Note: the PDK is modified. The flow below ran on ASAP7 with modified .lib files, in which the cells' delays, pin capacitances and power were randomly rescaled. The results are therefore not those of the original ASAP7. The other PDK files (.lef, .gds, wire RC) are unchanged.

<file path="config.mk">
export PLATFORM = asap7
export DESIGN_NAME = vram_scanout_reader
export DESIGN_NICKNAME = d
export VERILOG_FILES = /design/src/rtl/vram_scanout_reader.sv
export SDC_FILE = /design/constraint.sdc
export NUM_CORES = 1
export LEC_CHECK = 0
export ABC_AREA = 1
export BUFFER_PORTS_ARGS = -buffer_cell BUFx4_ASAP7_75t_R
export CAP_MARGIN = 20
export CORE_MARGIN = 1.5
export CORE_UTILIZATION = 54
export CORNER = TC
export DETAILED_ROUTE_END_ITERATION = 10
export PLACE_DENSITY = 0.79
export SYNTH_ARGS = -nofsm -noshare
export SYNTH_HDL_FRONTEND = slang
export SYNTH_SLANG_ARGS = --single-unit
export TC_NLDM_LIB_FILES = /design/modified/asap7sc7p5t_AO_RVT_TT_nldm_211120.lib /design/modified/asap7sc7p5t_INVBUF_RVT_TT_nldm_220122.lib /design/modified/asap7sc7p5t_OA_RVT_TT_nldm_211120.lib /design/modified/asap7sc7p5t_SIMPLE_RVT_TT_nldm_211120.lib /design/modified/asap7sc7p5t_SEQ_RVT_TT_nldm_220123.lib
</file>
<file path="constraint.sdc">
# times in ps, capacitances in fF
create_clock -name clk -period 190 [get_ports clk]
set_clock_uncertainty 20 [all_clocks]
set_input_delay 38 -clock clk [delete_from_list [all_inputs] [get_ports clk]]
set_output_delay 38 -clock clk [all_outputs]
set_load 3 [all_outputs]
</file>
<file path="src/rtl/vram_scanout_reader.sv">
// Sweeps gpu_address over one IMG_W x IMG_H frame per start and streams returned pixels with sof/eol/eof markers;
// first pixel RD_LAT+1 cycles after start, then 1/cycle, stalls hold on !pix_ready. Define FRAME_CHECKSUM_EN for a 16-bit frame checksum.
module vram_scanout_reader #(
    parameter int                IMG_W     = 300,
    parameter int                IMG_H     = 300,
    parameter int                ADDR_W    = 32,
    parameter int                DATA_W    = 8,
    parameter logic [ADDR_W-1:0] BASE_ADDR = '0,
    parameter int                RD_LAT    = 1
) (
    input  logic              clk,
    input  logic              reset,
    input  logic              start,
    output logic [ADDR_W-1:0] gpu_address,
    input  logic [DATA_W-1:0] vram_out,
    output logic [DATA_W-1:0] pix_data,
    output logic              pix_valid,
    input  logic              pix_ready,
    output logic              pix_sof,
    output logic              pix_eol,
    output logic              pix_eof,
    output logic              busy,
    output logic              done
`ifdef FRAME_CHECKSUM_EN
    ,
    output logic [15:0]       checksum
`endif
);

    localparam int NPIX  = IMG_W * IMG_H;
    localparam int DEPTH = RD_LAT + 2;
    localparam int IDX_W = $clog2(NPIX + 1);
    localparam int COL_W = (IMG_W > 1) ? $clog2(IMG_W) : 1;
    localparam int ROW_W = (IMG_H > 1) ? $clog2(IMG_H) : 1;
    localparam int PTR_W = $clog2(DEPTH);
    localparam int CNT_W = $clog2(DEPTH + 1);

    typedef enum logic [1:0] {S_IDLE, S_RUN, S_DRAIN, S_DONE} state_t;

    state_t              state_q;
    logic [ADDR_W-1:0]   gpu_address_q;
    logic [IDX_W-1:0]    issue_idx_q;
    logic                busy_q;
    logic                done_q;

    logic [RD_LAT-1:0]   tag_q;
    logic [RD_LAT-1:0]   tag_d;
    logic [DATA_W-1:0]   mem_q [DEPTH];
    logic [PTR_W-1:0]    wr_ptr_q;
    logic [PTR_W-1:0]    rd_ptr_q;
    logic [CNT_W-1:0]    cnt_q;
    logic [CNT_W-1:0]    cnt_d;
    logic [COL_W-1:0]    col_q;
    logic [ROW_W-1:0]    row_q;

    logic [CNT_W-1:0]    inflight;
    logic                credit_ok;
    logic                start_acc;
    logic                issue;
    logic                last_issue;
    logic                fifo_wr;
    logic                hs;
    logic                last_col;
    logic                last_px;

    function automatic logic [PTR_W-1:0] ptr_inc(input logic [PTR_W-1:0] p);
        return (p == PTR_W'(DEPTH - 1)) ? '0 : p + PTR_W'(1);
    endfunction

    // Reads outstanding in the VRAM pipe plus pixels parked in the FIFO never exceed DEPTH,
    // so every returning read has a free slot.
    always_comb begin
        inflight = '0;
        for (int i = 0; i < RD_LAT; i++) begin
            inflight = inflight + CNT_W'(tag_q[i]);
        end
    end

    assign credit_ok  = ({1'b0, inflight} + {1'b0, cnt_q}) < (CNT_W + 1)'(DEPTH);
    assign start_acc  = (state_q == S_IDLE) && start;
    assign issue      = start_acc || ((state_q == S_RUN) && credit_ok);
    assign last_issue = (issue_idx_q == IDX_W'(NPIX - 1));
    assign fifo_wr    = tag_q[RD_LAT-1];
    assign hs         = pix_valid && pix_ready;
    assign last_col   = (col_q == COL_W'(IMG_W - 1));
    assign last_px    = last_col && (row_q == ROW_W'(IMG_H - 1));

    always_comb begin
        tag_d    = '0;
        tag_d[0] = issue;
        for (int i = 1; i < RD_LAT; i++) begin
            tag_d[i] = tag_q[i-1];
        end
    end

    always_comb begin
        cnt_d = cnt_q;
        if (fifo_wr && !hs) begin
            cnt_d = cnt_q + CNT_W'(1);
        end else if (!fifo_wr && hs) begin
            cnt_d = cnt_q - CNT_W'(1);
        end
    end

    always_ff @(posedge clk or negedge reset) begin
        if (!reset) begin
            state_q       <= S_IDLE;
            gpu_address_q <= BASE_ADDR;
            issue_idx_q   <= '0;
            busy_q        <= 1'b0;
            done_q        <= 1'b0;
        end else begin
            done_q <= 1'b0;
            if (issue) begin
                gpu_address_q <= BASE_ADDR + ADDR_W'(issue_idx_q);
                issue_idx_q   <= issue_idx_q + IDX_W'(1);
            end
            case (state_q)
                S_IDLE: begin
                    if (start) begin
                        state_q <= (NPIX == 1) ? S_DRAIN : S_RUN;
                        busy_q  <= 1'b1;
                    end
                end
                S_RUN: begin
                    if (issue && last_issue) begin
                        state_q <= S_DRAIN;
                    end
                end
                S_DRAIN: begin
                    if (hs && last_px) begin
                        state_q <= S_DONE;
                        busy_q  <= 1'b0;
                        done_q  <= 1'b1;
                    end
                end
                default: begin
                    state_q     <= S_IDLE;
                    issue_idx_q <= '0;
                end
            endcase
        end
    end

    always_ff @(posedge clk or negedge reset) begin
        if (!reset) begin
            tag_q    <= '0;
            wr_ptr_q <= '0;
            rd_ptr_q <= '0;
            cnt_q    <= '0;
            col_q    <= '0;
            row_q    <= '0;
            for (int i = 0; i < DEPTH; i++) begin
                mem_q[i] <= '0;
            end
        end else begin
            tag_q <= tag_d;
            cnt_q <= cnt_d;
            if (fifo_wr) begin
                mem_q[wr_ptr_q] <= vram_out;
                wr_ptr_q        <= ptr_inc(wr_ptr_q);
            end
            if (hs) begin
                rd_ptr_q <= ptr_inc(rd_ptr_q);
                if (last_col) begin
                    col_q <= '0;
                    row_q <= (row_q == ROW_W'(IMG_H - 1)) ? '0 : row_q + ROW_W'(1);
                end else begin
                    col_q <= col_q + COL_W'(1);
                end
            end
        end
    end

`ifdef FRAME_CHECKSUM_EN
    logic [15:0] checksum_q;

    always_ff @(posedge clk or negedge reset) begin
        if (!reset) begin
            checksum_q <= '0;
        end else if (start_acc) begin
            checksum_q <= '0;
        end else if (hs) begin
            checksum_q <= checksum_q + 16'(pix_data);
        end
    end

    assign checksum = checksum_q;
`endif

    // Data and markers are gated by valid so nothing stale leaks out after reset.
    assign pix_valid   = (cnt_q != '0);
    assign pix_data    = pix_valid ? mem_q[rd_ptr_q] : '0;
    assign pix_sof     = pix_valid && (col_q == '0) && (row_q == '0);
    assign pix_eol     = pix_valid && last_col;
    assign pix_eof     = pix_valid && last_px;
    assign gpu_address = gpu_address_q;
    assign busy        = busy_q;
    assign done        = done_q;

endmodule

</file>
<file path="asap7_excerpts/config.mk">
# From asap7/config.mk (excerpt)
# The design's config.mk overrides what is set with ?=.
export DONT_USE_CELLS          = *x1p*_ASAP7* *xp*_ASAP7*
export DONT_USE_CELLS          += SDF* ICG*
export IO_PLACER_H             ?= M4
export IO_PLACER_V             ?= M5
export MIN_ROUTING_LAYER       ?= M2
export MIN_CLK_ROUTING_LAYER   ?= M4
export MAX_ROUTING_LAYER       ?= M7
</file>
<file path="asap7_excerpts/tech.lef">
# From asap7/lef/asap7_tech_1x_201209.lef (excerpt)
LAYER M2
  TYPE ROUTING ;
  DIRECTION HORIZONTAL ;
  WIDTH 0.018 ;
  PITCH 0.045 0.036 ;
END M2
LAYER M3
  TYPE ROUTING ;
  DIRECTION VERTICAL ;
  PITCH 0.036 ;
  WIDTH 0.018 ;
END M3
LAYER M4
  TYPE ROUTING ;
  DIRECTION HORIZONTAL ;
  PITCH 0.048 ;
  WIDTH 0.024 ;
END M4
LAYER M5
  TYPE ROUTING ;
  DIRECTION VERTICAL ;
  PITCH 0.048 ;
  WIDTH 0.024 ;
END M5
LAYER M6
  TYPE ROUTING ;
  DIRECTION HORIZONTAL ;
  PITCH 0.064 ;
  WIDTH 0.032 ;
END M6
LAYER M7
  TYPE ROUTING ;
  DIRECTION VERTICAL ;
  PITCH 0.064 ;
  WIDTH 0.032 ;
  TYPE ROUTING ;
  DIRECTION VERTICAL ;
END M7
# From asap7/lef/asap7sc7p5t_28_R_1x_220121a.lef (excerpt)
SITE asap7sc7p5t
  CLASS CORE ;
  SIZE 0.054 BY 0.270 ;
END asap7sc7p5t
</file>
<file path="asap7_excerpts/setRC.tcl">
# From asap7/setRC.tcl (excerpt)
# Resistance in kohm and capacitance in fF, per um of wire. Final timing uses extracted values instead.
set_layer_rc -layer M2 -resistance 4.62311E-02 -capacitance 1.84542E-01
set_layer_rc -layer M3 -resistance 3.63251E-02 -capacitance 1.53955E-01
set_layer_rc -layer M4 -resistance 2.03083E-02 -capacitance 1.89434E-01
set_layer_rc -layer M5 -resistance 1.93005E-02 -capacitance 1.71593E-01
set_layer_rc -layer M6 -resistance 1.18619E-02 -capacitance 1.76146E-01
set_layer_rc -layer M7 -resistance 1.25311E-02 -capacitance 1.47030E-01
set_wire_rc -signal -resistance 3.23151E-02 -capacitance 1.73323E-01
set_wire_rc -clock -resistance 5.13971E-02 -capacitance 1.44549E-01
</file>
<file path="asap7_excerpts/modified/cells.lib">
/* modified .lib (not the original values) */
/* An excerpt, not the whole library; the values are the modified ones that the flow read. It holds,
   for a selection of cell families, the type with the most total area after synthesis (run 1). It
   also covers part of the worst setup path after layout (run 1). Delay tables are given for some
   arcs of that path, cut to the rows and columns near its slews and loads. Of an arc's conditions,
   only those that set its delay on the path are kept. Further tables are examples, with their first
   few index points only. Units and nominal conditions, the same in each file, are given once.
   Everything else is left out. */
/* /design/modified/asap7sc7p5t_AO_RVT_TT_nldm_211120.lib (modified) */
library (asap7sc7p5t_AO_RVT_TT_nldm_211120) {
  delay_model : table_lookup;
  capacitive_load_unit (1,ff);
  leakage_power_unit : "1pW";
  time_unit : "1ps";
  voltage_unit : "1V";
  input_threshold_pct_fall : 50;
  input_threshold_pct_rise : 50;
  nom_voltage : 0.7;
  output_threshold_pct_fall : 50;
  output_threshold_pct_rise : 50;
  slew_lower_threshold_pct_fall : 10;
  slew_lower_threshold_pct_rise : 10;
  slew_upper_threshold_pct_fall : 90;
  slew_upper_threshold_pct_rise : 90;
  lu_table_template (delay_template_7x7_x1) {
    variable_1 : input_net_transition;
    variable_2 : total_output_net_capacitance;
  }
  power_lut_template (power_template_7x7_x1) {
    variable_1 : input_transition_time;
    variable_2 : total_output_net_capacitance;
  }
  cell (AO21x1_ASAP7_75t_R) {
    area : 0.08748;
    leakage_power () {
      value : 94.6397;
    }
    pin (Y) {
      direction : output;
      function : "(A1 * A2) + (B)";
      internal_power () {
        related_pin : "B";
        when : "(!A1 * !A2)";
        rise_power (power_template_7x7_x1) {
          index_1 ("5, 10");
          index_2 ("0.72, 1.44, 2.88");
          values ( \
            "0.0656968, 0.0683319, 0.0704893", \
            "0.0629928, 0.065479, 0.0677157" \
          );
        }
      }
    }
    pin (A1) {
      direction : input;
      capacitance : 0.472621;
      rise_capacitance : 0.472621;
      fall_capacitance : 0.465357;
    }
    pin (A2) {
      direction : input;
      capacitance : 0.484517;
      rise_capacitance : 0.484517;
      fall_capacitance : 0.484168;
    }
    pin (B) {
      direction : input;
      capacitance : 0.485126;
      rise_capacitance : 0.479833;
      fall_capacitance : 0.485126;
    }
  }
  cell (AOI22x1_ASAP7_75t_R) {
    area : 0.1458;
    pin (Y) {
      direction : output;
      function : "(!A1 * !B1) + (!A1 * !B2) + (!A2 * !B1) + (!A2 * !B2)";
      timing () {
        related_pin : "A2";
        timing_sense : negative_unate;
        timing_type : combinational;
        when : "(A1 * !B1 * B2)";
        cell_rise (delay_template_7x7_x1) {
          index_1 ("5, 10, 20");
          index_2 ("1.44, 2.88");
          values ( \
            "12.8923, 18.0376", \
            "14.2223, 19.3552", \
            "17.0086, 22.1949" \
          );
        }
      }
    }
    pin (A1) {
      direction : input;
      capacitance : 0.910563;
      rise_capacitance : 0.910563;
      fall_capacitance : 0.895636;
    }
    pin (A2) {
      direction : input;
      capacitance : 1.02465;
      rise_capacitance : 1.0246;
      fall_capacitance : 1.02465;
    }
    pin (B1) {
      direction : input;
      capacitance : 0.830837;
      rise_capacitance : 0.830837;
      fall_capacitance : 0.830035;
    }
    pin (B2) {
      direction : input;
      capacitance : 0.953148;
      rise_capacitance : 0.941239;
      fall_capacitance : 0.953148;
    }
  }
}
/* /design/modified/asap7sc7p5t_INVBUF_RVT_TT_nldm_220122.lib (modified) */
library (asap7sc7p5t_INVBUF_RVT_TT_nldm_211120) {
  lu_table_template (delay_template_7x7_x1) {
    variable_1 : input_net_transition;
    variable_2 : total_output_net_capacitance;
  }
  cell (BUFx2_ASAP7_75t_R) {
    area : 0.0729;
    leakage_power () {
      value : 129.605;
    }
    pin (Y) {
      direction : output;
      function : "A";
    }
    pin (A) {
      direction : input;
      capacitance : 0.635792;
      rise_capacitance : 0.635792;
      fall_capacitance : 0.635734;
    }
  }
  cell (BUFx3_ASAP7_75t_R) {
    area : 0.08748;
    pin (Y) {
      direction : output;
      function : "A";
      timing () {
        related_pin : "A";
        timing_sense : positive_unate;
        timing_type : combinational;
        cell_fall (delay_template_7x7_x1) {
          index_1 ("10, 20, 40, 80");
          index_2 ("2.88, 5.76");
          values ( \
            "21.1834, 25.0533", \
            "24.9635, 28.812", \
            "31.4743, 35.4504", \
            "40.4868, 44.6949" \
          );
        }
      }
    }
    pin (A) {
      direction : input;
      capacitance : 0.749212;
      rise_capacitance : 0.749212;
      fall_capacitance : 0.749184;
    }
  }
  cell (INVx1_ASAP7_75t_R) {
    area : 0.04374;
    leakage_power () {
      value : 80.3193;
    }
    pin (Y) {
      direction : output;
      function : "!A";
      timing () {
        related_pin : "A";
        timing_sense : negative_unate;
        timing_type : combinational;
        cell_rise (delay_template_7x7_x1) {
          index_1 ("5, 10, 20");
          index_2 ("0.72, 1.44, 2.88");
          values ( \
            "6.56179, 9.34919, 14.7967", \
            "8.26439, 11.0351, 16.4473", \
            "11.0135, 14.5052, 20.1064" \
          );
        }
      }
    }
    pin (A) {
      direction : input;
      capacitance : 0.768711;
      rise_capacitance : 0.768711;
      fall_capacitance : 0.768362;
    }
  }
}
/* /design/modified/asap7sc7p5t_OA_RVT_TT_nldm_211120.lib (modified) */
library (asap7sc7p5t_OA_RVT_TT_nldm_211120) {
  lu_table_template (delay_template_7x7_x1) {
    variable_1 : input_net_transition;
    variable_2 : total_output_net_capacitance;
  }
  cell (OA21x2_ASAP7_75t_R) {
    area : 0.10206;
    pin (Y) {
      direction : output;
      function : "(A1 * B) + (A2 * B)";
      timing () {
        related_pin : "B";
        timing_sense : positive_unate;
        timing_type : combinational;
        when : "(A1 * !A2)";
        cell_fall (delay_template_7x7_x1) {
          index_1 ("10, 20, 40");
          index_2 ("1.44, 2.88");
          values ( \
            "12.5358, 14.5357", \
            "14.946, 16.9459", \
            "19.0243, 21.1002" \
          );
        }
      }
    }
    pin (A1) {
      direction : input;
      capacitance : 0.510309;
      rise_capacitance : 0.503373;
      fall_capacitance : 0.510309;
    }
    pin (A2) {
      direction : input;
      capacitance : 0.5381;
      rise_capacitance : 0.53721;
      fall_capacitance : 0.5381;
    }
    pin (B) {
      direction : input;
      capacitance : 0.526842;
      rise_capacitance : 0.526842;
      fall_capacitance : 0.519902;
    }
  }
  cell (OAI21x1_ASAP7_75t_R) {
    area : 0.11664;
    leakage_power () {
      value : 144.288;
    }
    pin (Y) {
      direction : output;
      function : "(!A1 * !A2) + (!B)";
    }
    pin (A1) {
      direction : input;
      capacitance : 1.02341;
      rise_capacitance : 1.02341;
      fall_capacitance : 1.00929;
    }
    pin (A2) {
      direction : input;
      capacitance : 0.876297;
      rise_capacitance : 0.876297;
      fall_capacitance : 0.876228;
    }
    pin (B) {
      direction : input;
      capacitance : 1.15063;
      rise_capacitance : 1.14867;
      fall_capacitance : 1.15063;
    }
  }
}
/* /design/modified/asap7sc7p5t_SIMPLE_RVT_TT_nldm_211120.lib (modified) */
library (asap7sc7p5t_SIMPLE_RVT_TT_nldm_211120) {
  lu_table_template (delay_template_7x7_x1) {
    variable_1 : input_net_transition;
    variable_2 : total_output_net_capacitance;
  }
  power_lut_template (power_template_7x7_x1) {
    variable_1 : input_transition_time;
    variable_2 : total_output_net_capacitance;
  }
  cell (AND3x1_ASAP7_75t_R) {
    area : 0.08748;
    leakage_power () {
      value : 74.5624;
    }
    pin (Y) {
      direction : output;
      function : "(A * B * C)";
      timing () {
        related_pin : "A";
        timing_sense : positive_unate;
        timing_type : combinational;
        cell_rise (delay_template_7x7_x1) {
          index_1 ("5, 10, 20");
          index_2 ("0.72, 1.44");
          values ( \
            "16.8655, 19.7779", \
            "17.8632, 20.8121", \
            "20.0701, 22.9342" \
          );
        }
      }
    }
    pin (A) {
      direction : input;
      capacitance : 0.654628;
      rise_capacitance : 0.653903;
      fall_capacitance : 0.654628;
    }
    pin (B) {
      direction : input;
      capacitance : 0.613847;
      rise_capacitance : 0.613847;
      fall_capacitance : 0.600622;
    }
    pin (C) {
      direction : input;
      capacitance : 0.613042;
      rise_capacitance : 0.613042;
      fall_capacitance : 0.598597;
    }
  }
  cell (NAND2x1_ASAP7_75t_R) {
    area : 0.08748;
    leakage_power () {
      value : 76.6378;
    }
    pin (Y) {
      direction : output;
      function : "(!A) + (!B)";
      timing () {
        related_pin : "A";
        timing_sense : negative_unate;
        timing_type : combinational;
        cell_rise (delay_template_7x7_x1) {
          index_1 ("5, 10");
          index_2 ("0.72, 1.44");
          values ( \
            "8.19791, 10.5396", \
            "9.55307, 11.9717" \
          );
        }
      }
    }
    pin (A) {
      direction : input;
      capacitance : 1.0694;
      rise_capacitance : 1.0694;
      fall_capacitance : 1.03029;
    }
    pin (B) {
      direction : input;
      capacitance : 1.06956;
      rise_capacitance : 1.06795;
      fall_capacitance : 1.06956;
    }
  }
  cell (NOR2x1_ASAP7_75t_R) {
    area : 0.08748;
    leakage_power () {
      value : 75.4978;
    }
    pin (Y) {
      direction : output;
      function : "(!A * !B)";
      timing () {
        related_pin : "A";
        timing_sense : negative_unate;
        timing_type : combinational;
        cell_rise (delay_template_7x7_x1) {
          index_1 ("5, 10");
          index_2 ("0.72, 1.44, 2.88");
          values ( \
            "6.2674, 8.16202, 11.8945", \
            "7.28277, 9.19235, 12.9442" \
          );
        }
      }
      internal_power () {
        related_pin : "B";
        rise_power (power_template_7x7_x1) {
          index_1 ("5, 10, 20");
          index_2 ("0.72, 1.44");
          values ( \
            "0.187026, 0.190692", \
            "0.181097, 0.186737", \
            "0.177026, 0.180031" \
          );
        }
      }
    }
    pin (A) {
      direction : input;
      capacitance : 0.951292;
      rise_capacitance : 0.915556;
      fall_capacitance : 0.951292;
    }
    pin (B) {
      direction : input;
      capacitance : 0.966321;
      rise_capacitance : 0.966321;
      fall_capacitance : 0.963974;
    }
  }
  cell (OR3x1_ASAP7_75t_R) {
    area : 0.08748;
    leakage_power () {
      value : 78.0413;
    }
    pin (Y) {
      direction : output;
      function : "(A) + (B) + (C)";
      timing () {
        related_pin : "B";
        timing_sense : positive_unate;
        timing_type : combinational;
        cell_fall (delay_template_7x7_x1) {
          index_1 ("10, 20");
          index_2 ("0.72, 1.44");
          values ( \
            "27.4278, 30.87", \
            "29.7275, 33.1711" \
          );
        }
      }
    }
    pin (A) {
      direction : input;
      capacitance : 0.573764;
      rise_capacitance : 0.573764;
      fall_capacitance : 0.57173;
    }
    pin (B) {
      direction : input;
      capacitance : 0.53647;
      rise_capacitance : 0.525491;
      fall_capacitance : 0.53647;
    }
    pin (C) {
      direction : input;
      capacitance : 0.536748;
      rise_capacitance : 0.524744;
      fall_capacitance : 0.536748;
    }
  }
  cell (TIEHIx1_ASAP7_75t_R) {
    area : 0.04374;
    leakage_power () {
      value : 0.94698;
    }
    pin (H) {
      direction : output;
      function : "1";
    }
  }
  cell (XOR2x2_ASAP7_75t_R) {
    area : 0.16038;
    leakage_power () {
      value : 179.471;
    }
    pin (Y) {
      direction : output;
      function : "(A * !B) + (!A * B)";
      timing () {
        related_pin : "A";
        timing_sense : positive_unate;
        timing_type : combinational;
        when : "!B";
        cell_rise (delay_template_7x7_x1) {
          index_1 ("5, 10");
          index_2 ("1.44, 2.88");
          values ( \
            "14.7823, 17.2893", \
            "15.5564, 18.0617" \
          );
        }
      }
    }
    pin (A) {
      direction : input;
      capacitance : 0.79192;
      rise_capacitance : 0.721666;
      fall_capacitance : 0.79192;
    }
    pin (B) {
      direction : input;
      capacitance : 0.835947;
      rise_capacitance : 0.835947;
      fall_capacitance : 0.82933;
    }
  }
}
/* /design/modified/asap7sc7p5t_SEQ_RVT_TT_nldm_220123.lib (modified) */
library (asap7sc7p5t_SEQ_RVT_TT_nldm_220123) {
  lu_table_template (delay_template_7x7) {
    variable_1 : input_net_transition;
    variable_2 : total_output_net_capacitance;
  }
  power_lut_template (passive_power_template_7x1) {
    variable_1 : input_transition_time;
  }
  cell (DFFASRHQNx1_ASAP7_75t_R) {
    area : 0.37908;
    leakage_power () {
      value : 375.122;
    }
    pin (QN) {
      direction : output;
      function : "IQN";
      timing () {
        related_pin : "CLK";
        timing_sense : non_unate;
        timing_type : rising_edge;
        cell_fall (delay_template_7x7) {
          index_1 ("10, 20, 40");
          index_2 ("2.88, 5.76");
          values ( \
            "42.7461, 51.0722", \
            "44.8298, 53.1574", \
            "48.3438, 56.6738" \
          );
        }
      }
    }
    pin (CLK) {
      direction : input;
      capacitance : 0.439754;
      rise_capacitance : 0.439754;
      fall_capacitance : 0.438041;
      internal_power () {
        when : "(!D * !RESETN * !SETN * !QN)";
        rise_power (passive_power_template_7x1) {
          index_1 ("5, 10");
          values ( \
            "0.154868, 0.153183" \
          );
        }
      }
    }
    pin (D) {
      direction : input;
      capacitance : 0.533595;
      rise_capacitance : 0.533595;
      fall_capacitance : 0.530817;
    }
    pin (RESETN) {
      direction : input;
      capacitance : 0.7028;
      rise_capacitance : 0.7028;
      fall_capacitance : 0.700458;
    }
    pin (SETN) {
      direction : input;
      capacitance : 1.02548;
      rise_capacitance : 1.02338;
      fall_capacitance : 1.02548;
    }
    ff (IQN,IQNN) {
      clear : "!SETN";
      clocked_on : "CLK";
      next_state : "!D";
      preset : "!RESETN";
    }
  }
}
</file>
(results with the modified .lib)
* Yosys cells after proc, flatten, opt, wreduce, memory -nomap -nowiden
Index checks and enable logic that the tools add are counted.
** Storage, ports and cells
- Register bits :: 87
- Output and inout bits :: 46
- Logic and storage cells :: 89
- Input bits :: 12
** Operators by class
- Bitwise logic cells :: 2
- Add/sub/neg operators :: 8
- Muxes and demuxes :: 24
- Equality and inequality tests :: 11
- Reduce and logical (&&, ||, !) cells :: 26
- Magnitude comparators :: 4
** Operator list (number)
- $mux 17 :: 2
- $mux 8 :: 4
- $bwmux 24 :: 1
- $add 9x1->9 const B :: 2
- $eq 9x9->1 const B :: 2
- $logic_not 9->1 :: 2
- $mux 9 :: 2
- $add 17x1->17 const B :: 1
- $eq 17x17->1 const B :: 1
- $bmux 8 s2 :: 1
- $demux 8 s2 :: 1
- $mux 2 :: 7
- $logic_and 1x1->1 :: 13
- $add 2x1->2 const B :: 3
- $eq 2x2->1 const B :: 3
- $ge 3x3->1 const B :: 2
- $not 2->3 :: 2
- $pmux 2 s3 :: 1
- $reduce_and 3->1 :: 2
- $reduce_bool 2->1 :: 3
- $mux 1 :: 4
- $ne 2x1->1 const B :: 2
- $ne 2x2->1 const B :: 2
- $add 1x2->3 :: 1
- other kinds (10) :: 11

* Logic depth before layout (Yosys ltp)
Gate-level depths: netlist (run 1).
- Depth after elaboration :: 7
- Gate-level depth with buffers :: 9
- Mapped depth without buffers :: 8

* Worst setup path before layout (run 1)
OpenSTA, ideal clock, no wires.
- Kind :: register to register
- Start :: register cnt_q[1]
- End :: register col_q[8]
- Buffers on the path :: 1
- Data required time :: 158.5 ps
- Stages on the path, launching flop included :: 10
- Setup slack :: -21.2 ps
- Period minus slack after synthesis :: 211.2 ps
- Arrival :: 179.8 ps
- Setup time :: 11.5 ps
- Cells stage by stage :: DFFASRHQNx1 BUFx6f INVx2 OAI21x1 NOR3x2 NAND2x2 NOR2x2 NAND2x2 NOR3x1 NOR2x2
** On the way
- Cells in the longest elaborated chain, start to end :: 2
** Ends and longest elaborated chain
- from (decl) :: line 51 : logic [CNT_W-1:0] cnt_q;
- from (signal assigned) :: line 158 : cnt_q <= cnt_d;
- $reduce_bool 2->1 :: line 192 : assign pix_valid = (cnt_q != '0);
- $logic_and 1x1->1 :: line 84 : assign hs = pix_valid && pix_ready;
- to (signal assigned) :: line 169 : col_q <= col_q + COL_W'(1);
- to (decl) :: line 53 : logic [COL_W-1:0] col_q;
Every way passes these cells.
A chain may end at the register's enable or synchronous reset.

* Final worst setup path (run 1)
- Start :: register rd_ptr_q[0]
- End :: output pix_data[0]
** On the way
- Cells in the longest elaborated chain, start to end :: 5
** Ends and longest elaborated chain
- from (decl) :: line 50 : logic [PTR_W-1:0] rd_ptr_q;
- from (signal assigned) :: line 164 : rd_ptr_q <= ptr_inc(rd_ptr_q);
- $not 2->3 (not written as such) :: line 193 : assign pix_data = pix_valid ? mem_q[rd_ptr_q] : '0;
- $bmux 8 s2 :: line 193
- $mux 8 (not written as such) (2 in series) :: line 193
- $mux 8 :: line 193
- to (decl) :: line 16 : output logic [DATA_W-1:0] pix_data,
Every way passes these cells. The select of a mux whose other input is x is not followed.

* Use of the excerpt's cells after synthesis (run 1)
** Instances and area
- DFFASRHQNx1 :: number 87, total area 32.980 sq um
- NOR2x1 :: number 83, total area 7.261 sq um
- AO21x1 :: number 50, total area 4.374 sq um
- NAND2x1 :: number 38, total area 3.324 sq um
- INVx1 :: number 62, total area 2.712 sq um
- OAI21x1 :: number 19, total area 2.216 sq um
- XOR2x2 :: number 13, total area 2.085 sq um
- BUFx2 :: number 22, total area 1.604 sq um
- AND3x1 :: number 18, total area 1.575 sq um
- OA21x2 :: number 13, total area 1.327 sq um
- OR3x1 :: number 14, total area 1.225 sq um
- AOI22x1 :: number 7, total area 1.021 sq um
- BUFx3 :: number 5, total area 0.437 sq um
- TIEHIx1 :: number 1, total area 0.044 sq um
- other types (22) :: number 75, total area 9.492 sq um
- all cells :: number 507, total area 71.675 sq um

* Cell delays on the worst setup path of the routed design (run 1)
Extracted parasitics: loads include the wires, and delays are computed at the effective capacitance, not at the whole load.
** Launch
- Kind :: register to output
- Launch clock arrival :: 68.4 ps
** Arc by arc
- DFFASRHQNx1 :: pins CLK -> QN, transitions rise -> fall, input wire delay 0.0 ps, slew at the input 26.2 ps, load 4.03 fF, cell delay 49.1 ps, arrival at the output 117.6 ps
- BUFx3 :: pins A -> Y, transitions fall -> fall, input wire delay 0.1 ps, slew at the input 29.4 ps, load 3.53 fF, cell delay 28.7 ps, arrival at the output 146.4 ps
- OR3x1 :: pins B -> Y, transitions fall -> fall, input wire delay 0.5 ps, slew at the input 13.9 ps, load 0.87 fF, cell delay 29.0 ps, arrival at the output 175.9 ps
- OA21x2 :: pins B -> Y, transitions fall -> fall, input wire delay 0.1 ps, slew at the input 12.4 ps, load 1.14 fF, cell delay 12.7 ps, arrival at the output 188.7 ps
- AOI22x1 :: pins A2 -> Y, transitions fall -> rise, input wire delay 0.1 ps, slew at the input 6.9 ps, load 1.55 fF, cell delay 13.7 ps, arrival at the output 202.5 ps
- BUFx6f :: pins A -> Y, transitions rise -> rise, input wire delay 0.1 ps, slew at the input 22.4 ps, load 3.38 fF, cell delay 21.2 ps, arrival at the output 223.8 ps
** End of the path
- Arrival :: 224.4 ps
- Data required time :: 132.0 ps
- Setup slack :: -92.4 ps

(results with the modified .lib)
==> results of run 1 <==
## stage by stage
step	hold WS [ps]	total power, mW	setup TNS, ps	utilization	instance area [um2]
after floorplan	4.88	0.543	-341	-	77.4
after global placement	14.7	0.682	-785	0.676	88.1
after detailed placement	14.9	0.691	-998	0.676	88.1
after CTS	1.88	1.04	-2254	0.729	95.1
after global routing	0.106	1.09	-2876	0.740	96.5
final	3.09	1.04	-2434	0.740	96.5
## power by group through the flow
stage	sequential, mW	clock, mW	combinational [mW]
after floorplan	0.304	0	0.239
after global placement	0.299	0	0.383
after detailed placement	0.301	0	0.390
after CTS	0.291	0.311	0.435
after global routing	0.295	0.328	0.465
final	0.291	0.307	0.444
## path summary, 6_finish.rpt
kind                                         startpoint                           to  slack (ps)  depth (start not counted)
worst max-delay path            rd_ptr_q[0]$_DFFE_PN0P_                  pix_data[0]         -92                          5
worst min register to register    mem_q[14]$_DFFE_PN0P_        mem_q[14]$_DFFE_PN0P_          30                          2
max in group asynchronous                         reset         col_q[1]$_DFFE_PN0P_         101                          3
worst min-delay path                              reset  issue_idx_q[12]$_DFFE_PN0P_           3                          3
worst max register to register     cnt_q[1]$_DFFE_PN0P_         col_q[8]$_DFFE_PN0P_         -32                          9
min in group clk                              pix_ready         col_q[8]$_DFFE_PN0P_           4                          5
## cells in the mapped netlist (all sizes together) (5+ instances only)
cell	number	area, um2
NOR3	12	2.19
AND3	18	1.57
NAND2	42	3.91
DFFASRHQN	87	33.0
XOR2	14	2.26
NOR2	85	7.55
AO21	50	4.37
INV	66	2.96
BUF	33	2.86
OA21	13	1.33
AND2	18	1.63
AND4	7	0.714
OAI21	19	2.22
AOI21	5	0.583
OR3	14	1.22
AOI22	7	1.02
## area by class of cell
class,count,area [um2],share of cell area
Inverter,66,3.44,0.0356
Timing Repair inverter,1,0.0437,0.000453
Tap cell,84,2.45,0.0254
Clock buffer,11,1.39,0.0143
Tie cell,102,4.46,0.0462
Clock inverter,5,0.262,0.00272
Timing Repair Buffer,152,16.4,0.170
Multi-Input combinational cell,320,35.1,0.363
Sequential cell,87,33.0,0.342
## cells in the final DEF (no fill, tap or decap), types with 5 or more instances in the layout
cell type,n
AND3x1,13
NOR3x1,9
AO21x1,50
INVx2,27
TIELOx1,15
AOI21x1,5
OAI21x1,19
INVx3,5
BUFx3,68
BUFx2,18
AND2x2,14
OA21x2,13
OR3x1,14
DFFASRHQNx1,87
AOI22x1,7
INVx1,39
NAND2x1,24
BUFx6f,53
NOR2x1,76
BUFx4,21
NOR2x2,9
AND4x1,7
NAND2x2,18
XOR2x2,13
TIEHIx1,87
## routing by layer
metal  track usage  vias up  routed length, um
M7               0        -                  0
M6               0        0                  0
M5          0.0254        0                 42
M4          0.0176       53                114
M3           0.196      272                807
M2           0.178     2808                490
M1               -     1965                  -
## critical path: stages, from the launching register on
cell	delay (ps)
DFFASRHQNx1	49
BUFx3	29
OR3x1	29
OA21x2	13
AOI22x1	14
BUFx6f	21
## state kept, by name, summed over array words and instances, names as in the netlist
register	flops
fifo_wr	1
mem_q	24
state_q	2
gpu_address	17
col_q	9
row_q	9
busy	1
rd_ptr_q	2
cnt_q	2
wr_ptr_q	2
done	1
issue_idx_q	17
## cells by family (layout without fill, tap and decap cells)
kind of cell    after synthesis  count (layout)
other cells                   2             102
buf+inv                      99             235
flops                        87              87
simple gates                202             203
compound gates              102             102
xor+xnor                     15              15
## repair_timing
item | CTS | global route
gates cloned | 2 | 3
endpoints found under the hold margin | 45 | 0
setup buffers | 10 | 4
hold buffers | 18 | 0
resized for setup | 105 | 28
pin swaps | 35 | 21
endpoints found under the setup margin | 83 | 101
==> results.toml, run 1 <==
[route]
drc = 0
routedWlPerCell_um = 1.75
routed_wl_um = 1450
dr.pass1.iters = 2
vias_per_cell = 6.16
via_count = 5098
ant_nets = 0
drt_iter0_drc = 59

[worst_setup_path]
start_kind = "flip-flop"
crit_type = "flip-flop to primary output"
worstSetupEndpointType = "primary output"
path_max_fanout = 5
worstPathRequired_ps = 132
cp.arrival_ps = 224

[global_route]
grt_max_degree = 22
grt_pass1_wl_um = 2390
overflow = 0
grt_pass1_vias = 5110
track_usage = 0.0864

[cts]
clk_pin_slew_ps = 28
cts.htree.levels = 3
cts.sinks = 87
root_buffer = "BUFx4"
cts_made_buffers = 9
tritoncts = "done"
clkLatencyLatePin_ps = 70
clockBufferDepth = 2

[layout]
drive_gt1_frac = 0.379
diodes = 0
stdcell_count = 828
area_growth_pct = 34.7
final_nets = 751
fillers = 625

[logic_synthesis]
synth_area_per_cell_um2 = 0.141
async_flop_share = 1.00
syn_area_um2 = 71.7
synth_ff_type = "DFFASRHQNx1"
synth_fa_ha_area_frac = 0
yosysWarnings = 1
synth_comb_area_leader = "simple AND/OR/NAND/NOR gates"
syn_inst = 507
synth-compound-area-share = 0.150
synth_xor_area_frac = 0.0338
ys_seq_area_frac = 0.460
ys_ff_latch = 87
synth.distinct_cells = 36
synth-simple-area-share = 0.274

[floorplanning]
die_h_um = 14.5
placementRows = 42
io_pins = 58
dieWidth_um = 14.5
start_util = 0.550
core_area_um2 = 130
die_area_um2 = 211

[placement]
dp_cells = 776
pre_cts_ws_ps = -29.4
gp_congestion = 0.528
portBuffers = 42
detailed_place_hpwl_um = 1070

[sta]
rsz0062_at_grt = "yes"
drv_slew = 0
setup_viol = 91
max_clock_freq_mhz = 3540
hold_viol_final = 0
period_needed_ps = 282
worst_pin_slew_ps = 95.3
min_period_over_period = 1.49
setup_ws_ps = -92.4
max-slew-margin-rel = 0.702

[status]
status = "complete, but fails checks"
violations = "setup timing"

[power_and_ir_drop]
power.switching_uw = 490
combPwrFrac = 0.426
clkPwrFrac = 0.294
p_leak_nw = 93.6
ir_drop_uv = 5550
power.internal_uw = 553
swShare = 0.470
power.density_nw_per_um2 = 10800
pwr-share-seq = 0.279

[run]
maxCapViolations = 0

[hold_path]
hold_class = "primary input to async pin"
(Power assumes the default switching activity.)
==> run 2, diff against run 1 <==
--- a/config.mk
+++ b/config.mk
@@ -14,4 +14,5 @@
 export DETAILED_ROUTE_END_ITERATION = 10
 export PLACE_DENSITY = 0.79
+export SKIP_LAST_GASP = 1
 export SYNTH_ARGS = -nofsm -noshare
 export SYNTH_HDL_FRONTEND = slang
==> constraint.sdc (replaced) <==
# times in ps, capacitances in fF
create_clock -name clk -period 190 [get_ports clk]
set_clock_uncertainty 20 [all_clocks]
set_input_delay 9.5 -clock clk [delete_from_list [all_inputs] [get_ports clk]]
set_output_delay 9.5 -clock clk [all_outputs]
set_load 3 [all_outputs]
(results with the modified .lib)
==> results.toml, run 2 (synthesis gave the netlist of run 1 again) <==
[layout]
largest_register_ffs = 24
drive_gt1_frac = 0.350
area_growth_pct = 32.1
multi_input_area_um2 = 34.7
utilization = 0.726
fillers = 626
top_register = "mem_q"
final_cell_mix = "DFFASRHQNx1 (87), TIEHIx1 (87), NOR2x1 (76), INVx1 (54)"
stdcell_count = 827
area.sequential_um2 = 33.0
final_nets = 751
diodes = 0

[power_and_ir_drop]
power.density_nw_per_um2 = 10600
combPwrFrac = 0.448
clkPwrFrac = 0.274
pwr-share-seq = 0.278
ir_drop_uv = 4710
power.internal_uw = 535
power_mw = 1.01
power.switching_uw = 472
swShare = 0.469
p_leak_nw = 86.9

[placement]
detailed_place_hpwl_um = 985
dp_cells = 759
portBuffers = 42
gp_congestion = 0.530
pre_cts_ws_ps = -31.2

[route]
drt_iter0_drc = 117
ant_nets = 0
routed_wl_um = 1370
routed-wl-m3_um = 725
wl_m2_um = 477
via_count = 5095
wl_m4_um = 127
drc = 0
vias_per_cell = 6.16
dr.pass1.iters = 3
routedWlPerCell_um = 1.66

[worst_setup_path]
worstSetupEndpointType = "primary output"
endpoint = "pix_sof"
cp.arrival_ps = 237
r2r_end = "col_q[8]$_DFFE_PN0P_"
start_kind = "flip-flop"
path_max_fanout = 3
crit_type = "flip-flop to primary output"
worstPathRequired_ps = 161
reg2reg_depth = 11
setup.worst_path.start = "cnt_q[0]$_DFFE_PN0P_"
r2r-start = "cnt_q[0]$_DFFE_PN0P_"
reg2reg_slack_ps = -51

[cts]
cts.htree.levels = 3
clkLatencyLatePin_ps = 68
clockBufferDepth = 2
root_buffer = "BUFx4"
clk_pin_slew_ps = 27
tritoncts = "done"
cts.sinks = 87
cts_made_buffers = 9

[status]
violations = "setup timing"
status = "complete, but fails checks"

[global_route]
grt_max_degree = 27
grt_pass1_wl_um = 2270
overflow = 0
grt_pass1_vias = 4872
track_usage = 0.0820

[floorplanning]
start_util = 0.550
die_area_um2 = 211
core_area_um2 = 130
die_h_um = 14.5
io_pins = 58
dieWidth_um = 14.5
placementRows = 42

[sta]
fin_tns_setup_ps = -2283
max_clock_freq_mhz = 3760
min_period_over_period = 1.40
hold_viol_final = 0
rsz0062_at_grt = "yes"
setup_viol = 75
max-slew-margin-rel = 0.629
drv_slew = 0
period_needed_ps = 266
setup_ws_ps = -76.1
worst_pin_slew_ps = 119

[run]
maxCapViolations = 0

[hold_path]
hold_class = "primary input to async pin"
[run 2: cell types whose count changed in the layout (fill, tap and decap cells not counted), moves of 3 or more]
| cell | change |
|---|---|
| BUFx2 | +20 |
| BUFx4 | +20 |
| INVx2 | -19 |
| BUFx3 | -18 |
| BUFx6f | -17 |
| INVx1 | +15 |
| AND3x1 | +4 |
| AND3x2 | -3 |
[run 2: worst min path at each step]
stage                               start                          to  slack, ps
2_1_floorplan                       reset            busy$_DFFE_PN0P_        -24
3_3_place_gp   gpu_address[0]$_DFFE_PN0P_  gpu_address[0]$_DFFE_PN0P_         15
3_5_place_dp   gpu_address[0]$_DFFE_PN0P_  gpu_address[0]$_DFFE_PN0P_         15
4_1_cts                             reset     rd_ptr_q[0]$_DFFE_PN0P_          3
5_1_grt                             reset     rd_ptr_q[0]$_DFFE_PN0P_          2
6_report                            reset     rd_ptr_q[0]$_DFFE_PN0P_          4
[run 2: power groups by stage]
stage / clock network, mW / registers, mW / logic, mW
finish: 0.276 / 0.280 / 0.451
CTS: 0.280 / 0.280 / 0.435
detailed placement: 0 / 0.284 / 0.393
floorplan: 0 / 0.303 / 0.235
global route: 0.298 / 0.282 / 0.472
global placement: 0 / 0.283 / 0.386
[run 2: timing repair]
item,CTS,global route
gates cloned,3,1
hold buffers,33,0
resized for setup,58,13
setup buffers,10,7
hold endpoints to repair,129,0
pin swaps,42,23
endpoints found under the setup margin,68,74
[run 2: metrics by stage]
stage | hold slack, ps | instance area [um2]
6_report | 3.52 | 94.7
5_1_grt | 2.48 | 94.7
4_1_cts | 3.15 | 93.4
3_5_place_dp | 14.8 | 86.3
3_3_place_gp | 15.0 | 86.3
2_1_floorplan | -23.6 | 77.2
[run 2: layout make-up]
type	instances	share of cell area
Inverter	66	0.0333
Tie cell	102	0.0471
Multi-Input combinational cell	320	0.366
Clock buffer	14	0.0143
Sequential cell	87	0.348
Clock inverter	1	0.000462
Tap cell	84	0.0259
Timing Repair Buffer	153	0.165
[run 2: critical path, cell delays in order, from the launching register on]
cell and delay [ps]:
DFFASRHQNx1 41, BUFx3 23, BUFx6f 19, NAND2x2 12, AND3x1 20, AND5x1 31
BUFx6f 20
[run 2: routing by layer]
metal | up-vias | global-route usage | share of wire
M7 | - | 0 | 0
M6 | 0 | 0 | 0
M5 | 0 | 0.0237 | 0.029
M4 | 53 | 0.0194 | 0.093
M3 | 286 | 0.175 | 0.53
M2 | 2791 | 0.181 | 0.35
M1 | 1965 | - | -
==> run 3, diff against run 2 <==
- MAX_ROUTING_LAYER: unset -> M5
- REMOVE_ABC_BUFFERS: unset -> 1
(results with the modified .lib)
==> results.toml, run 3 (synthesis gave the netlist of run 1 again) <==
[status]
status = "complete, but fails checks"
violations = "setup timing"

[sta]
period_needed_ps = 256
max_clock_freq_mhz = 3910
worst_pin_slew_ps = 117
max-slew-margin-rel = 0.635
setup_ws_ps = -65.9
rsz0062_at_grt = "yes"
hold_viol_final = 0
min_period_over_period = 1.35
setup_viol = 67
drv_slew = 0

[run]
maxCapViolations = 0

[placement]
gp_congestion = 0.540
pre_cts_ws_ps = -13.6
portBuffers = 42
placed_area_um2 = 85.8
dp_cells = 759
detailed_place_hpwl_um = 992

[route]
wl_m2_um = 497
routed-wl-m3_um = 713
drc = 0
drt_iter0_drc = 119
via_count = 5006
ant_nets = 0
routedWlPerCell_um = 1.68
vias_per_cell = 6.10
routed_wl_um = 1380
wl_m4_um = 117
dr.pass1.iters = 2

[floorplanning]
start_util = 0.550
die_area_um2 = 211
io_pins = 58
placementRows = 42
core_area_um2 = 130
die_h_um = 14.5
dieWidth_um = 14.5

[cts]
tritoncts = "done"
cts.htree.levels = 3
clockBufferDepth = 2
cts.sinks = 87
clkLatencyLatePin_ps = 69
clk_pin_slew_ps = 26
cts_made_buffers = 9
root_buffer = "BUFx4"

[layout]
top_register = "mem_q"
stdcell_count = 820
area_growth_pct = 31.7
final_nets = 743
drive_gt1_frac = 0.340
fin_area_um2 = 94.4
final_cell_mix = "DFFASRHQNx1 (87), TIEHIx1 (87), NOR2x1 (74), INVx1 (58), AO21x1 (50)"
largest_register_ffs = 24
diodes = 0

[worst_setup_path]
path_max_fanout = 5
cp.arrival_ps = 226
worstSetupEndpointType = "primary output"
start_kind = "flip-flop"
worstPathRequired_ps = 161
crit_type = "flip-flop to primary output"

[power_and_ir_drop]
p_leak_nw = 86.6
ir_drop_uv = 4530
power.density_nw_per_um2 = 11100

[hold_path]
hold_class = "primary input to async pin"

[global_route]
track_usage = 0.107
grt_max_degree = 30
grt_pass1_vias = 4919
overflow = 0
grt_pass1_wl_um = 2290
## run 3: cell count changes in the layout (fill, tap and decap cells not counted), moves of 2 or more
| cell | delta |
|---|---|
| BUFx16f | +2 |
| BUFx2 | -6 |
| BUFx6f | -2 |
| INVx1 | +4 |
| INVx3 | -2 |
| NOR2x1 | -2 |
| NOR2x2 | +2 |
## run 3: area by class of cell
cell class              instances  area (um2)
fillers                       627        36.1
multi-input cells             320        34.6
flip-flops and latches         87        33.0
repair buffers                145        14.8
tie cells                     102        4.46
inverters                      66        3.11
well taps                      84        2.45
clock buffers                  13        1.78
clock inverters                 3       0.160
## run 3: timing repair
item | 4_1_cts | 5_1_grt
endpoints found under the setup margin | 50 | 92
pin swaps | 26 | 21
hold buffers | 31 | 0
gates resized for setup | 58 | 19
cloned | 3 | 0
setup buffers | 10 | 3
endpoints found under the hold margin | 137 | 0
## run 3: power by group
part           internal, mW  switching (mW)  leakage, nW
Sequential            0.241          0.0383         18.0
Clock                 0.160           0.185         2.45
Combinational         0.165           0.254         66.2
Total                 0.566           0.478         86.6
## run 3: metrics by stage
stage | setup TNS [ps] | hold slack [ps] | power, mW | util
2_1_floorplan | -4089 | -23.6 | 0.517 | -
5_1_grt | -1761 | 1.96 | 1.09 | 0.723
3_3_place_gp | -135 | 12.4 | 0.655 | 0.658
4_1_cts | -1788 | 2.41 | 1.04 | 0.717
3_5_place_dp | -183 | 12.6 | 0.662 | 0.658
6_report | -1296 | 1.60 | 1.04 | 0.723
## run 3: layer usage
metal / part of all wire / global-route usage / up-vias
M5: 0.037 / 0.0287 / 0
M1: - / - / 1947
M4: 0.085 / 0.0183 / 45
M2: 0.36 / 0.184 / 2739
M7: 0 / - / -
M6: 0 / - / 0
M3: 0.52 / 0.171 / 275
## run 3: path summary, 6_finish.rpt
| path | startpoint | to | slack, ps | cells past startpoint |
|---|---|---|---|---|
| hold / removal | reset | row_q[2]$_DFFE_PN0P_ | 2 | 4 |
| max in group asynchronous | reset | gpu_address[7]$_DFFE_PN0P_ | 63 | 5 |
| min in group clk | vram_out[0] | mem_q[16]$_DFFE_PN0P_ | 7 | 5 |
| setup / recovery | rd_ptr_q[0]$_DFFE_PN0P_ | pix_data[3] | -66 | 5 |
| setup reg to reg | cnt_q[1]$_DFFE_PN0P_ | col_q[3]$_DFFE_PN0P_ | -28 | 9 |
| hold reg to reg | gpu_address[0]$_DFFE_PN0P_ | gpu_address[0]$_DFFE_PN0P_ | 14 | 1 |
## run 3: critical path: stages, from the launching register on
cell	delay, ps
DFFASRHQNx1	50
BUFx3	29
OR3x1	29
OA21x2	13
AOI22x1	14
BUFx6f	21
